===== src/rtl/apb_arb_pkg.sv =====
// Shared types and defaults for the round-robin memory-port arbiter.
// Holds the FSM state enum, default parameter values and the grant index type.
package apb_arb_pkg;

    localparam int unsigned DEF_NUM_REQ    = 4;
    localparam int unsigned DEF_ADDR_WIDTH = 8;
    localparam int unsigned DEF_WIDTH      = 32;
    localparam int unsigned DEF_TIMEOUT    = 16;

    typedef enum logic [1:0] {
        IDLE   = 2'd0,
        ACCESS = 2'd1,
        DONE   = 2'd2
    } state_e;

    typedef logic [$clog2(DEF_NUM_REQ)-1:0] grant_idx_t;

endpackage


===== src/rtl/apb_rr_picker.sv =====
// Round-robin picker: owns the last-grant pointer and selects the first
// pending requester searching upward from (last_grant+1) mod NUM_REQ.
// The pointer moves only when the FSM pulses update_en_i.
module apb_rr_picker
    import apb_arb_pkg::*;
#(
    parameter int unsigned NUM_REQ = DEF_NUM_REQ
) (
    input  logic                       clk_i,
    input  logic                       rst_i,
    input  logic [NUM_REQ-1:0]         req_valid_i,
    input  logic                       update_en_i,
    input  logic [$clog2(NUM_REQ)-1:0] update_idx_i,
    output logic                       any_o,
    output logic [$clog2(NUM_REQ)-1:0] grant_idx_o,
    output logic [NUM_REQ-1:0]         grant_onehot_o
);

    localparam int unsigned IDX_W = $clog2(NUM_REQ);

    logic [IDX_W-1:0] last_q;
    logic [IDX_W-1:0] cand_idx;
    int unsigned      cand;
    logic             found;

    // Last-grant pointer; reset points at the top index so requester 0 wins first.
    always_ff @(posedge clk_i or negedge rst_i) begin
        if (!rst_i) begin
            last_q <= IDX_W'(NUM_REQ - 1);
        end else if (update_en_i) begin
            last_q <= update_idx_i;
        end
    end

    // Rotating priority search starting just above the last grant.
    always_comb begin
        found          = 1'b0;
        cand           = 0;
        cand_idx       = '0;
        grant_idx_o    = '0;
        grant_onehot_o = '0;
        for (int k = 1; k <= int'(NUM_REQ); k++) begin
            cand = int'(last_q) + k;
            if (cand >= NUM_REQ) begin
                cand = cand - NUM_REQ;
            end
            cand_idx = IDX_W'(cand);
            if (!found && req_valid_i[cand_idx]) begin
                found                    = 1'b1;
                grant_idx_o              = cand_idx;
                grant_onehot_o[cand_idx] = 1'b1;
            end
        end
        any_o = found;
    end

endmodule


===== src/rtl/apb_mem_arbiter.sv =====
// Round-robin arbiter sharing one valid/ready memory port among NUM_REQ
// requesters. Each grant becomes exactly one memory transaction; completion
// returns to the owner as a one-cycle req_ready_o pulse.
// Optional feature: APB_ARB_TIMEOUT_EN adds a wait-state limit (TIMEOUT cycles
// in ACCESS) that ends the transaction with req_err_o=1.
//
// Handshake semantics: a requester raises req_valid_i[i] with stable
// addr/wdata/wr_rd and holds it until it sees req_ready_o[i] for one cycle.
// On the memory side mem_valid_o rises with stable mem_* and stays high until
// the first posedge where mem_ready_i=1; that edge is the transfer.
module apb_mem_arbiter
    import apb_arb_pkg::*;
#(
    parameter int unsigned NUM_REQ    = DEF_NUM_REQ,
    parameter int unsigned ADDR_WIDTH = DEF_ADDR_WIDTH,
    parameter int unsigned WIDTH      = DEF_WIDTH,
    parameter int unsigned TIMEOUT    = DEF_TIMEOUT
) (
    input  logic                          clk_i,
    input  logic                          rst_i,
    input  logic [NUM_REQ-1:0]            req_valid_i,
    input  logic [NUM_REQ-1:0]            req_wr_rd_i,
    input  logic [NUM_REQ*ADDR_WIDTH-1:0] req_addr_i,
    input  logic [NUM_REQ*WIDTH-1:0]      req_wdata_i,
    output logic [NUM_REQ-1:0]            req_ready_o,
    output logic [WIDTH-1:0]              req_rdata_o,
    output logic                          req_err_o,
    output logic [ADDR_WIDTH-1:0]         mem_addr_o,
    output logic [WIDTH-1:0]              mem_wdata_o,
    output logic                          mem_wr_rd_o,
    output logic                          mem_valid_o,
    input  logic [WIDTH-1:0]              mem_rdata_i,
    input  logic                          mem_ready_i,
    output logic [$clog2(NUM_REQ)-1:0]    grant_o,
    output state_e                        state_o
);

    localparam int unsigned IDX_W = $clog2(NUM_REQ);

    state_e               state_q;
    state_e               state_d;
    logic                 load;
    logic                 finish;
    logic                 timeout_hit;
    logic                 pick_any;
    logic [IDX_W-1:0]     pick_idx;
    logic [NUM_REQ-1:0]   pick_onehot;
    logic [NUM_REQ-1:0]   owner_q;

    assign state_o = state_q;

    apb_rr_picker #(
        .NUM_REQ (NUM_REQ)
    ) u_picker (
        .clk_i          (clk_i),
        .rst_i          (rst_i),
        .req_valid_i    (req_valid_i),
        .update_en_i    (finish),
        .update_idx_i   (grant_o),
        .any_o          (pick_any),
        .grant_idx_o    (pick_idx),
        .grant_onehot_o (pick_onehot)
    );

`ifdef APB_ARB_TIMEOUT_EN
    localparam int unsigned CNT_W = $clog2(TIMEOUT + 1);

    logic [CNT_W-1:0] wait_cnt_q;

    // Cycles spent in ACCESS; cleared whenever the FSM is elsewhere.
    always_ff @(posedge clk_i or negedge rst_i) begin
        if (!rst_i) begin
            wait_cnt_q <= '0;
        end else if (state_q == ACCESS) begin
            wait_cnt_q <= wait_cnt_q + 1'b1;
        end else begin
            wait_cnt_q <= '0;
        end
    end

    // Fires on the TIMEOUT-th ACCESS cycle; mem_ready_i still wins a tie.
    assign timeout_hit = (state_q == ACCESS) && (wait_cnt_q == CNT_W'(TIMEOUT - 1));

    // Error flag accompanies the ready pulse only when the limit ended the access.
    always_ff @(posedge clk_i or negedge rst_i) begin
        if (!rst_i) begin
            req_err_o <= 1'b0;
        end else begin
            req_err_o <= finish && !mem_ready_i;
        end
    end
`else
    assign timeout_hit = 1'b0;
    assign req_err_o   = 1'b0;
`endif

    // FSM state register.
    always_ff @(posedge clk_i or negedge rst_i) begin
        if (!rst_i) begin
            state_q <= IDLE;
        end else begin
            state_q <= state_d;
        end
    end

    // Next state plus the load/finish strobes that steer the datapath.
    always_comb begin
        state_d = state_q;
        load    = 1'b0;
        finish  = 1'b0;
        case (state_q)
            IDLE: begin
                if (pick_any) begin
                    load    = 1'b1;
                    state_d = ACCESS;
                end
            end
            ACCESS: begin
                if (mem_ready_i || timeout_hit) begin
                    finish  = 1'b1;
                    state_d = DONE;
                end
            end
            DONE: begin
                state_d = IDLE;
            end
            default: begin
                state_d = IDLE;
            end
        endcase
    end

    // Memory-side request registers, completion pulse and read data capture.
    always_ff @(posedge clk_i or negedge rst_i) begin
        if (!rst_i) begin
            mem_addr_o  <= '0;
            mem_wdata_o <= '0;
            mem_wr_rd_o <= 1'b0;
            mem_valid_o <= 1'b0;
            grant_o     <= '0;
            owner_q     <= '0;
            req_ready_o <= '0;
            req_rdata_o <= '0;
        end else begin
            req_ready_o <= '0;
            if (load) begin
                mem_addr_o  <= req_addr_i[pick_idx*ADDR_WIDTH +: ADDR_WIDTH];
                mem_wdata_o <= req_wdata_i[pick_idx*WIDTH +: WIDTH];
                mem_wr_rd_o <= req_wr_rd_i[pick_idx];
                mem_valid_o <= 1'b1;
                grant_o     <= pick_idx;
                owner_q     <= pick_onehot;
            end
            if (finish) begin
                mem_valid_o <= 1'b0;
                req_ready_o <= owner_q;
                if (mem_ready_i && !mem_wr_rd_o) begin
                    req_rdata_o <= mem_rdata_i;
                end
            end
        end
    end

endmodule


===== config.mk =====
export PLATFORM = asap7
export DESIGN_NAME = apb_mem_arbiter
export DESIGN_NICKNAME = d
export VERILOG_FILES = /design/src/rtl/apb_arb_pkg.sv /design/src/rtl/apb_rr_picker.sv /design/src/rtl/apb_mem_arbiter.sv
export SDC_FILE = /design/constraint.sdc
export NUM_CORES = 1
export LEC_CHECK = 0
export BUFFER_PORTS_ARGS = -buffer_cell BUFx3_ASAP7_75t_R
export CELL_PAD_IN_SITES_DETAIL_PLACEMENT = 1
export CELL_PAD_IN_SITES_GLOBAL_PLACEMENT = 2
export CORE_MARGIN = 3
export CORE_UTILIZATION = 29
export CORNER = WC
export CTS_CLUSTER_DIAMETER = 10
export CTS_CLUSTER_SIZE = 8
export DETAILED_ROUTE_END_ITERATION = 10
export PLACE_DENSITY_LB_ADDON = 0.1
export SLEW_MARGIN = 40
export SYNTH_ARGS = -nofsm -noshare
export SYNTH_HDL_FRONTEND = slang
export SYNTH_SLANG_ARGS = --single-unit
export TNS_END_PERCENT = 1

===== constraint.sdc =====
# times in ps, capacitances in fF
create_clock -name clk_i -period 600 [get_ports clk_i]
set_input_delay 120 -clock clk_i [delete_from_list [all_inputs] [get_ports clk_i]]
set_output_delay 120 -clock clk_i [all_outputs]
set_load 1 [all_outputs]

==> impl_summary.txt, run 1 <==
----------------------------------------------------
[Run status]
  Run status ... finished clean

[Floorplanning]
  Floorplan die width ... 22.27 µm
  Area of the placeable core ... 258.1 µm²
  Starting density of the core ... 29.76%
  Die outline height ... 22.27 µm
  Number of ports placed on the die boundary ... 286
  Cell Rows ... 59
  Die area ... 496.1 µm²

[Synth]
  List of most frequent post-synthesis cells ... 123 x AND2x2_ASAP7_75t_R, 119 x AO21x1_ASAP7_75t_R, 90 x INVx1_ASAP7_75t_R
  Flops & latches, synth ... 88
  Fraction of the yosys area taken by sequential cells ... 43.43%
  Fraction of post-synthesis cell area in the top cell type by area ... 43.43%
  Synthesized-area fraction occupied by ao, oa, aoi and oai cells ... 24.66%
  Cell count after synthesis ... 584
  Yosys synthesis warning count ... 1
  Netlist Area Pre-Place ... 76.81 µm²
  Share of synthesized cell area in full adder, half adder and majority cells ... 0%
  Synthesized-area fraction occupied by and/or/nand/nor cells ... 20.80%
  Dominant combinational cell family by area after synthesis ... compound AO/OA/AOI/OAI gates
  Top cell type by total area after synthesis ... DFFASRHQNx1_ASAP7_75t_R
  Top-count cell post-synth ... AND2x2_ASAP7_75t_R
  Top flip-flop cell by instance count after synthesis ... DFFASRHQNx1_ASAP7_75t_R
  Number of library cell types mapped by synthesis ... 32
  Leading cell types by total area after synthesis ... DFFASRHQNx1_ASAP7_75t_R 43%, AND2x2_ASAP7_75t_R 14%, AO21x1_ASAP7_75t_R 14%
  Post-synthesis xor/xnor area fraction ... 0%
  Mean cell area of the mapped netlist ... 0.1315 µm²
  Post-synth ARST share ... 100.0%

[STA]
  Setup violations, final ... 0
  RSZ-0062 raised after global routing ... no
  Worst slew margin ... 55.23%
  Pins Over Slew Limit ... 0
  Worst hold slack across all endpoints ... 17.69 ps
  Crit share post-route ... 88.55%
  Minimum period implied by the final worst setup slack ... 531.3 ps
  Setup skew after layout ... 8.122 ps
  Actual transition at the worst max-transition pin ... 143.2 ps
  Total negative setup slack ... 0 ps
  Final Hold Violating Endpoints ... 0
  Peak clock frequency supported by timing ... 1882 MHz

[Clock network]
  Clock latency on the worst-skew pair ... 98 ps
  Number of levels the H-tree was split into ... 3
  Buffer depth of the longest clock path ... 2
  Cts bufs inserted ... 9
  Root buf cell ... BUFx4_ASAP7_75t_R
  Hold bufs inserted after CTS ... 0
  Number of sinks on the clock net ... 88
  Number of resized instances in the post-cts repair step ... 0
  Number of buffers inserted to repair setup after CTS ... 0
  Clock transition at the register clock pins on the worst setup and hold paths after CTS ... 45 ps
  TritonCTS clock tree ... done

[Worst setup path]
  Cell with the largest stage delay on the worst path ... DFFASRHQNx1_ASAP7_75t_R
  Worst-path cell chain ... BUFx2, AOI221x1, OA21x2, BUFx5, AND2x2, AO21x1, AO221x1
  Data arrival at the endpoint of the critical path ... 599 ps
  Largest fanout on the critical path ... 29
  Largest stage delay on the critical path ... 130 ps
  Endpoint required time on the critical path ... 667 ps
  Startpoint Class ... flip-flop
  Type of the worst setup path ... reg -> reg
  Capturing element type of the critical path ... flip-flop

[Placement]
  Routability congestion estimate from global placement ... 0.5197
  Port-buffer cells ... 284
  Cell total after placement ... 1046
  DPL Wire Length ... 2.507 mm

[Power]
  Power density over the cells ... 7361 mW/mm²
  Portion of total power attributed to the clock network ... 10.3%
  Combinational group share of total power ... 58.1%
  Sw Ratio ... 35.85%
  Maximum resistive drop on vdd ... 0.002638 V
  Sequential share of power ... 31.6%
  Final Total Pwr ... 0.8007 mW
  Leakage ... 1166 nW
  Cell-internal power ... 0.5125 mW
  Net switching power ... 0.2871 mW

[Cells and area]
  Ratio of cells with drive above 1 in the final layout ... 48.83%
  Flip-flop and latch area ... 33.36 µm²
  Multi-input combinational cell area ... 34.92 µm²
  Post-layout instance count excluding filler cells ... 1062
  Filler cell count in the final layout ... 1741
  Diode count ... 0
  Nets ... 1142
  Area growth from synthesis to final layout ... 41.63%

[Route]
  Routed vias ... 6493
  Avg Vias per Cell ... 6.114
  Post-route DRC violation count ... 0
  Wirelength, routed ... 2.971 mm
  Number of routed nets with antenna violations ... 0
  Routed length per placed instance ... 2.798 µm
  DR pass1 iterations ... 4
  Iteration-0 DRC Markers ... 110

[Flow run]
  Count of max-cap constraint violations ... 0

[Global route]
  Via count of the first global-routing pass ... 6640
  Maximum number of pins on one net before global-route repair ... 46
  Total GRT Usage ... 7.060%
  First-pass GRT wire length ... 4.261 mm
  Global-route congestion overflow total ... 0

[Worst hold path]
  Worst min-delay path class ... in -> async

----------------------------------------------------
[state kept, by name, summed over array words and instances, names as in the netlist]
signal,cells
req_rdata_o,32
mem_wdata_o,32
req_ready_o,4
state_o,2
mem_wr_rd_o,1
owner_q,4
mem_addr_o,8
grant_o,2
mem_valid_o,1
u_picker.last_q,2
[power by group through the flow]
stage	sequential [mW]	clock, mW	combinational (mW)
CTS	0.253	0.0858	0.477
global route	0.257	0.0901	0.498
detailed placement	0.257	0	0.475
finish	0.253	0.0825	0.465
floorplan	0.251	0	0.335
global placement	0.257	0	0.468
[cells by family (layout without fill, tap and decap cells)]
family,count (synthesis),after routing
compound gates,181,181
simple gates,177,177
buf+inv,136,409
flops,88,88
other cells,2,89
[area by class of cell]
type | count | area share (%)
clock buffers | 10 | 1.005
clock inverters | 6 | 0.9382
inverters | 92 | 3.753
multi-input cells | 358 | 32.10
flip-flops and latches | 88 | 30.67
well taps | 118 | 3.163
tie cells | 89 | 3.579
repair buffers | 301 | 24.80
[path summary, 6_finish.rpt]
| path | start | end | slack [ps] | cells after the start |
|---|---|---|---|---|
| worst max-delay path | u_picker.last_q[0] | mem_wdata_o[19] | 69 | 7 |
| worst min-delay path | rst_i | req_rdata_o[5] | 18 | 1 |
| worst max register to register | u_picker.last_q[0] | mem_wdata_o[19] | 69 | 7 |
| worst min register to register | owner_q[0] | owner_q[0] | 86 | 1 |
| max in group asynchronous | rst_i | mem_addr_o[3] | 385 | 4 |
| min in group clk_i | mem_rdata_i[6] | req_rdata_o[6] | 45 | 2 |
[layer usage]
layer | part of all wire, % | track usage [%] | up-vias | routed length [µm]
M3 | 35 | 10.76 | 457 | 1049
M2 | 33 | 12.35 | 3320 | 967
M1 | - | - | 2517 | -
M7 | 0 | 0 | - | 0
M4 | 17 | 6.139 | 199 | 507
M5 | 15 | 6.549 | 0 | 446
M6 | 0 | 0 | 0 | 0
[per-stage QoR]
step | util (%) | cell area (µm²) | setup WS [ps]
floorplan | - | 80.61 | 137.3
finish | 42.15 | 108.8 | 68.71
detailed placement | 41.33 | 106.7 | 69.63
CTS | 42.15 | 108.8 | 71.60
global placement | 41.13 | 106.1 | 82.59
global route | 42.15 | 108.8 | 45.10
[worst max-delay path, delay by kind of cell, from the launching register on]
family                 cells  cell delay (ps)
AOI/OAI and AO/OA          4              178
buffers and inverters      2              130
DFF                        1              130
and+or+nand+nor            1               47
[cell usage in the layout (no fill, tap or decap), types with 2 or more instances in the layout]
cell and instances:
BUFx3_ASAP7_75t_R 285, BUFx6f_ASAP7_75t_R 4, BUFx5_ASAP7_75t_R 4, OA211x2_ASAP7_75t_R 4, OA21x2_ASAP7_75t_R 8, AOI21x1_ASAP7_75t_R 2
INVx4_ASAP7_75t_R 3, AO21x1_ASAP7_75t_R 119, AO221x1_ASAP7_75t_R 40, DFFASRHQNx1_ASAP7_75t_R 88, OR3x1_ASAP7_75t_R 2, NAND2x1_ASAP7_75t_R 6
NOR2x1_ASAP7_75t_R 36, TIEHIx1_ASAP7_75t_R 88, AND3x1_ASAP7_75t_R 3, OAI21x1_ASAP7_75t_R 4, INVx5_ASAP7_75t_R 2, BUFx12f_ASAP7_75t_R 2
CKINVDCx5p33_ASAP7_75t_R 2, BUFx2_ASAP7_75t_R 5, INVx1_ASAP7_75t_R 90, BUFx4_ASAP7_75t_R 10, AND2x2_ASAP7_75t_R 123
Note: power is estimated with default switching activity, not from simulation.
==> run 2, diff against run 1 <==
--- a/config.mk
+++ b/config.mk
@@ -5,12 +5,14 @@
 export SDC_FILE = /design/constraint.sdc
 export NUM_CORES = 1
 export LEC_CHECK = 0
+export ABC_AREA = 1
 export BUFFER_PORTS_ARGS = -buffer_cell BUFx3_ASAP7_75t_R
 export CELL_PAD_IN_SITES_DETAIL_PLACEMENT = 1
 export CELL_PAD_IN_SITES_GLOBAL_PLACEMENT = 2
 export CORE_MARGIN = 3
-export CORE_UTILIZATION = 29
+export CORE_UTILIZATION = 31
 export CORNER = WC
+export CTS_BUF_LIST = BUFx16f_ASAP7_75t_R
 export CTS_CLUSTER_DIAMETER = 10
 export CTS_CLUSTER_SIZE = 8
 export DETAILED_ROUTE_END_ITERATION = 10
==> run 2 against run 1 <==
Register-to-register slack got worse by 46 ps. Non-clock buffer count grew 65. Setup slack worse by 46 ps. Via count up 29%. Sequential share of layout area down 6.7 points. Utilization increased by 2.3 points. Count of clock-buffer cells in the layout fell by 1. Synthesized area is 29% higher. Synthesized cell count grew 36%. Maximum frequency fell by 7.9%. Cell area up 28%. Critical path type unchanged.
==> impl_summary.txt, run 2 <==
----------------------------------------------------
[Run status]
  Run status ... finished clean (unchanged)

[Synth]
  Mean cell area of the mapped netlist ... 0.1239 µm² (was 0.1315 µm²)
  Netlist Area Pre-Place ... 98.75 µm² (was 76.81 µm²)
  Number of library cell types mapped by synthesis ... 30 (was 32)
  Flops & latches, synth ... 88 (unchanged)
  Top flip-flop cell by instance count after synthesis ... DFFASRHQNx1_ASAP7_75t_R (unchanged)
  Top cell type by total area after synthesis ... DFFASRHQNx1_ASAP7_75t_R (unchanged)
  Post-synth ARST share ... 100.0% (unchanged)
  Yosys synthesis warning count ... 1 (unchanged)
  Fraction of post-synthesis cell area in the top cell type by area ... 33.78% (was 43.43%)
  List of most frequent post-synthesis cells ... 120 x INVx1_ASAP7_75t_R, 99 x NOR2x1_ASAP7_75t_R, 95 x AOI21x1_ASAP7_75t_R (was 123 x AND2x2_ASAP7_75t_R, 119 x AO21x1_ASAP7_75t_R, 90 x INVx1_ASAP7_75t_R)
  Cell count after synthesis ... 797 (was 584)
  Fraction of the yosys area taken by sequential cells ... 33.78% (was 43.43%)
  Top-count cell post-synth ... INVx1_ASAP7_75t_R (was AND2x2_ASAP7_75t_R)
  Leading cell types by total area after synthesis ... DFFASRHQNx1_ASAP7_75t_R 34%, AOI21x1_ASAP7_75t_R 11%, NOR2x1_ASAP7_75t_R 8.8% (was DFFASRHQNx1_ASAP7_75t_R 43%, AND2x2_ASAP7_75t_R 14%, AO21x1_ASAP7_75t_R 14%)

[Cells and area]
  Diode count ... 0 (unchanged)
  Ratio of cells with drive above 1 in the final layout ... 33.53% (was 48.83%)
  Top flop regs ... mem_wdata_o: 32 flops, req_rdata_o: 32 flops, mem_addr_o: 8 flops (unchanged)
  Area growth from synthesis to final layout ... 40.90% (was 41.63%)
  Nets ... 1403 (was 1142)
  Post-layout instance count excluding filler cells ... 1335 (was 1062)
  Most frequent standard cell in the layout excluding fill and tap cells ... BUFx3_ASAP7_75t_R (unchanged)
  Commonest cells after routing, fill and taps aside ... 299 x BUFx3_ASAP7_75t_R, 118 x INVx1_ASAP7_75t_R, 97 x NOR2x1_ASAP7_75t_R (was 285 x BUFx3_ASAP7_75t_R, 123 x AND2x2_ASAP7_75t_R, 119 x AO21x1_ASAP7_75t_R)
  Post-layout util ... 44.49% (was 42.15%)
  Post-route cell area ... 139.1 µm² (was 108.8 µm²)

[STA]
  Worst hold slack across all endpoints ... 60.72 ps (was 17.69 ps)
  Crit share post-route ... 96.15% (was 88.55%)
  Worst slew margin ... 65.30% (was 55.23%)
  Peak clock frequency supported by timing ... 1733 MHz (was 1882 MHz)
  Setup violations, final ... 0 (unchanged)
  Minimum period implied by the final worst setup slack ... 576.9 ps (was 531.3 ps)
  Pins Over Slew Limit ... 0 (unchanged)
  RSZ-0062 raised after global routing ... yes (was no)
  Setup skew after layout ... 4.021 ps (was 8.122 ps)
  Actual transition at the worst max-transition pin ... 111.0 ps (was 143.2 ps)
  Final Hold Violating Endpoints ... 0 (unchanged)

[Clock network]
  Buffer depth of the longest clock path ... 2 (unchanged)
  Root buf cell ... BUFx16f_ASAP7_75t_R (was BUFx4_ASAP7_75t_R)
  Clock latency on the worst-skew pair ... 67 ps (was 98 ps)
  Clock transition at the register clock pins on the worst setup and hold paths after CTS ... 17 ps (was 45 ps)
  TritonCTS clock tree ... done (unchanged)
  Number of sinks on the clock net ... 88 (unchanged)
  Number of levels the H-tree was split into ... 3 (unchanged)
  Cts bufs inserted ... 9 (unchanged)

[Worst setup path]
  Endpoint required time on the critical path ... 634 ps (was 667 ps)
  Levels on crit path ... 12 (was 7)
  Crit path buf inv count ... 3 (was 2)
  Largest stage delay on the critical path ... 102 ps (was 130 ps)
  Cell with the largest stage delay on the worst path ... DFFASRHQNx1_ASAP7_75t_R (unchanged)
  Largest fanout on the critical path ... 8 (was 29)
  Critical path's top delay family ... simple AND/OR/NAND/NOR gates (was compound AO/OA/AOI/OAI gates)
  Data arrival at the endpoint of the critical path ... 611 ps (was 599 ps)
  Worst R2R Path Depth ... 12 (was 7)
  Startpoint Class ... flip-flop (unchanged)
  Type of the worst setup path ... reg -> reg (unchanged)
  Capturing element type of the critical path ... flip-flop (unchanged)
  Worst-path cell chain ... BUFx6f, XOR2x2, OAI21x1, NAND2x2, NOR3x2, AOI21x1, BUFx6f, BUFx3, NOR3x1, NOR2x1, AOI21x1, NAND2x1 (was BUFx2, AOI221x1, OA21x2, BUFx5, AND2x2, AO21x1, AO221x1)

[Global route]
  First-pass GRT wire length ... 5.136 mm (was 4.261 mm)
  Via count of the first global-routing pass ... 8116 (was 6640)
  Global-route congestion overflow total ... 0 (unchanged)
  Total GRT Usage ... 7.540% (was 7.060%)
  Maximum number of pins on one net before global-route repair ... 40 (was 46)

[Route]
  Iteration-0 DRC Markers ... 126 (was 110)
  Wirelength, routed ... 3.649 mm (was 2.971 mm)
  Avg Vias per Cell ... 6.283 (was 6.114)
  DR pass1 iterations ... 4 (unchanged)
  Routed vias ... 8388 (was 6493)
  Routed length per placed instance ... 2.733 µm (was 2.798 µm)
  Number of routed nets with antenna violations ... 0 (unchanged)
  Post-route DRC violation count ... 0 (unchanged)

[Placement]
  Routability congestion estimate from global placement ... 0.5518 (was 0.5197)
  Cell total after placement ... 1296 (was 1046)
  DPL Wire Length ... 3.063 mm (was 2.507 mm)
  Placed cell area ... 132.2 µm² (was 106.7 µm²)
  Port-buffer cells ... 284 (unchanged)

[Flow run]
  Count of max-cap constraint violations ... 0 (unchanged)

[Floorplanning]
  Die outline height ... 23.85 µm (was 22.27 µm)
  Starting density of the core ... 31.58% (was 29.76%)
  Number of ports placed on the die boundary ... 286 (unchanged)
  Area of the placeable core ... 312.7 µm² (was 258.1 µm²)
  Die area ... 568.7 µm² (was 496.1 µm²)
  Cell Rows ... 65 (was 59)
  Floorplan die width ... 23.85 µm (was 22.27 µm)

[Worst hold path]
  Worst min-delay path class ... in -> async (unchanged)

----------------------------------------------------
run 2: changes by cell type after synthesis, sizes merged, moves of 36 or more:
| cell | previous run | this run |
|---|---|---|
| AND2 | 124 | 5 |
| AOI21 | 2 | 95 |
| NAND2 | 7 | 71 |
| NOR2 | 37 | 99 |
| OR3 | 3 | 46 |
| NAND3 | 1 | 41 |
| AO221 | 40 | 1 |
| AO21 | 119 | 81 |
| AND3 | 3 | 39 |
run 2: path summary, 6_finish.rpt:
path | from | to | slack, ps
max | u_picker.last_q[0] | mem_addr_o[2] | 23
min | rst_i | req_rdata_o[12] | 61
max reg2reg | u_picker.last_q[0] | mem_addr_o[2] | 23
min reg2reg | owner_q[3] | owner_q[3] | 81
max in group asynchronous | rst_i | mem_addr_o[0] | 389
min in group clk_i | mem_ready_i | req_ready_o[3] | 81
run 2: kinds of logic after synthesis:
family	count (synthesis)	synth area share (%)
buffers and inverters	184	10.96
other	2	0.08859
DFF	88	33.78
AOI/OAI and AO/OA	193	20.52
and+or+nand+nor	328	34.33
xor gates and xnor gates	2	0.3248
run 2: worst reg2reg max path: cells and delay by family (launching register included):
kind / cells / stage delay, ps
buffers and inverters: 3 / 122
flip-flops: 1 / 102
AND/OR/NAND/NOR: 5 / 173
XOR/XNOR: 1 / 60
AO/OA/AOI/OAI: 3 / 86
run 2: stage by stage:
stage          setup TNS (ps)  setup WS (ps)
3_5_place_dp                0          1.277
6_report                    0          23.11
4_1_cts               -0.1627        -0.1627
5_1_grt                -28.91         -4.588
2_1_floorplan               0          36.39
3_3_place_gp                0          5.428
run 2: final cells by class:
cell class / instances / area [µm²]
repair buffers: 366 / 34.32
tie cells: 89 / 3.893
well taps: 130 / 3.791
multi-input cells: 523 / 54.78
clock buffers: 9 / 2.887
fillers: 2172 / 173.6
flip-flops and latches: 88 / 33.36
clock inverters: 7 / 0.5832
inverters: 123 / 5.526
run 2: metal layers:
metal  wire, µm  track usage, %  share of wire, %
M6            0               0                 0
M2         1317           15.10                36
M4          610           6.457                17
M5          356           4.429               9.8
M3         1364           11.83                37
M7            0               0                 0
run 2: timing repair:
action | 4_1_cts | 5_1_grt
setup endpoints to repair | 9 | 46
hold buffers | 0 | 0
setup buffers | 2 | 17
cloned | 0 | 2
pin swaps | 0 | 12
resized for setup | 1 | 39
Power of run 2 is not shown: default switching activity piles up to over one toggle a cycle in this logic, so the estimate is an artifact.
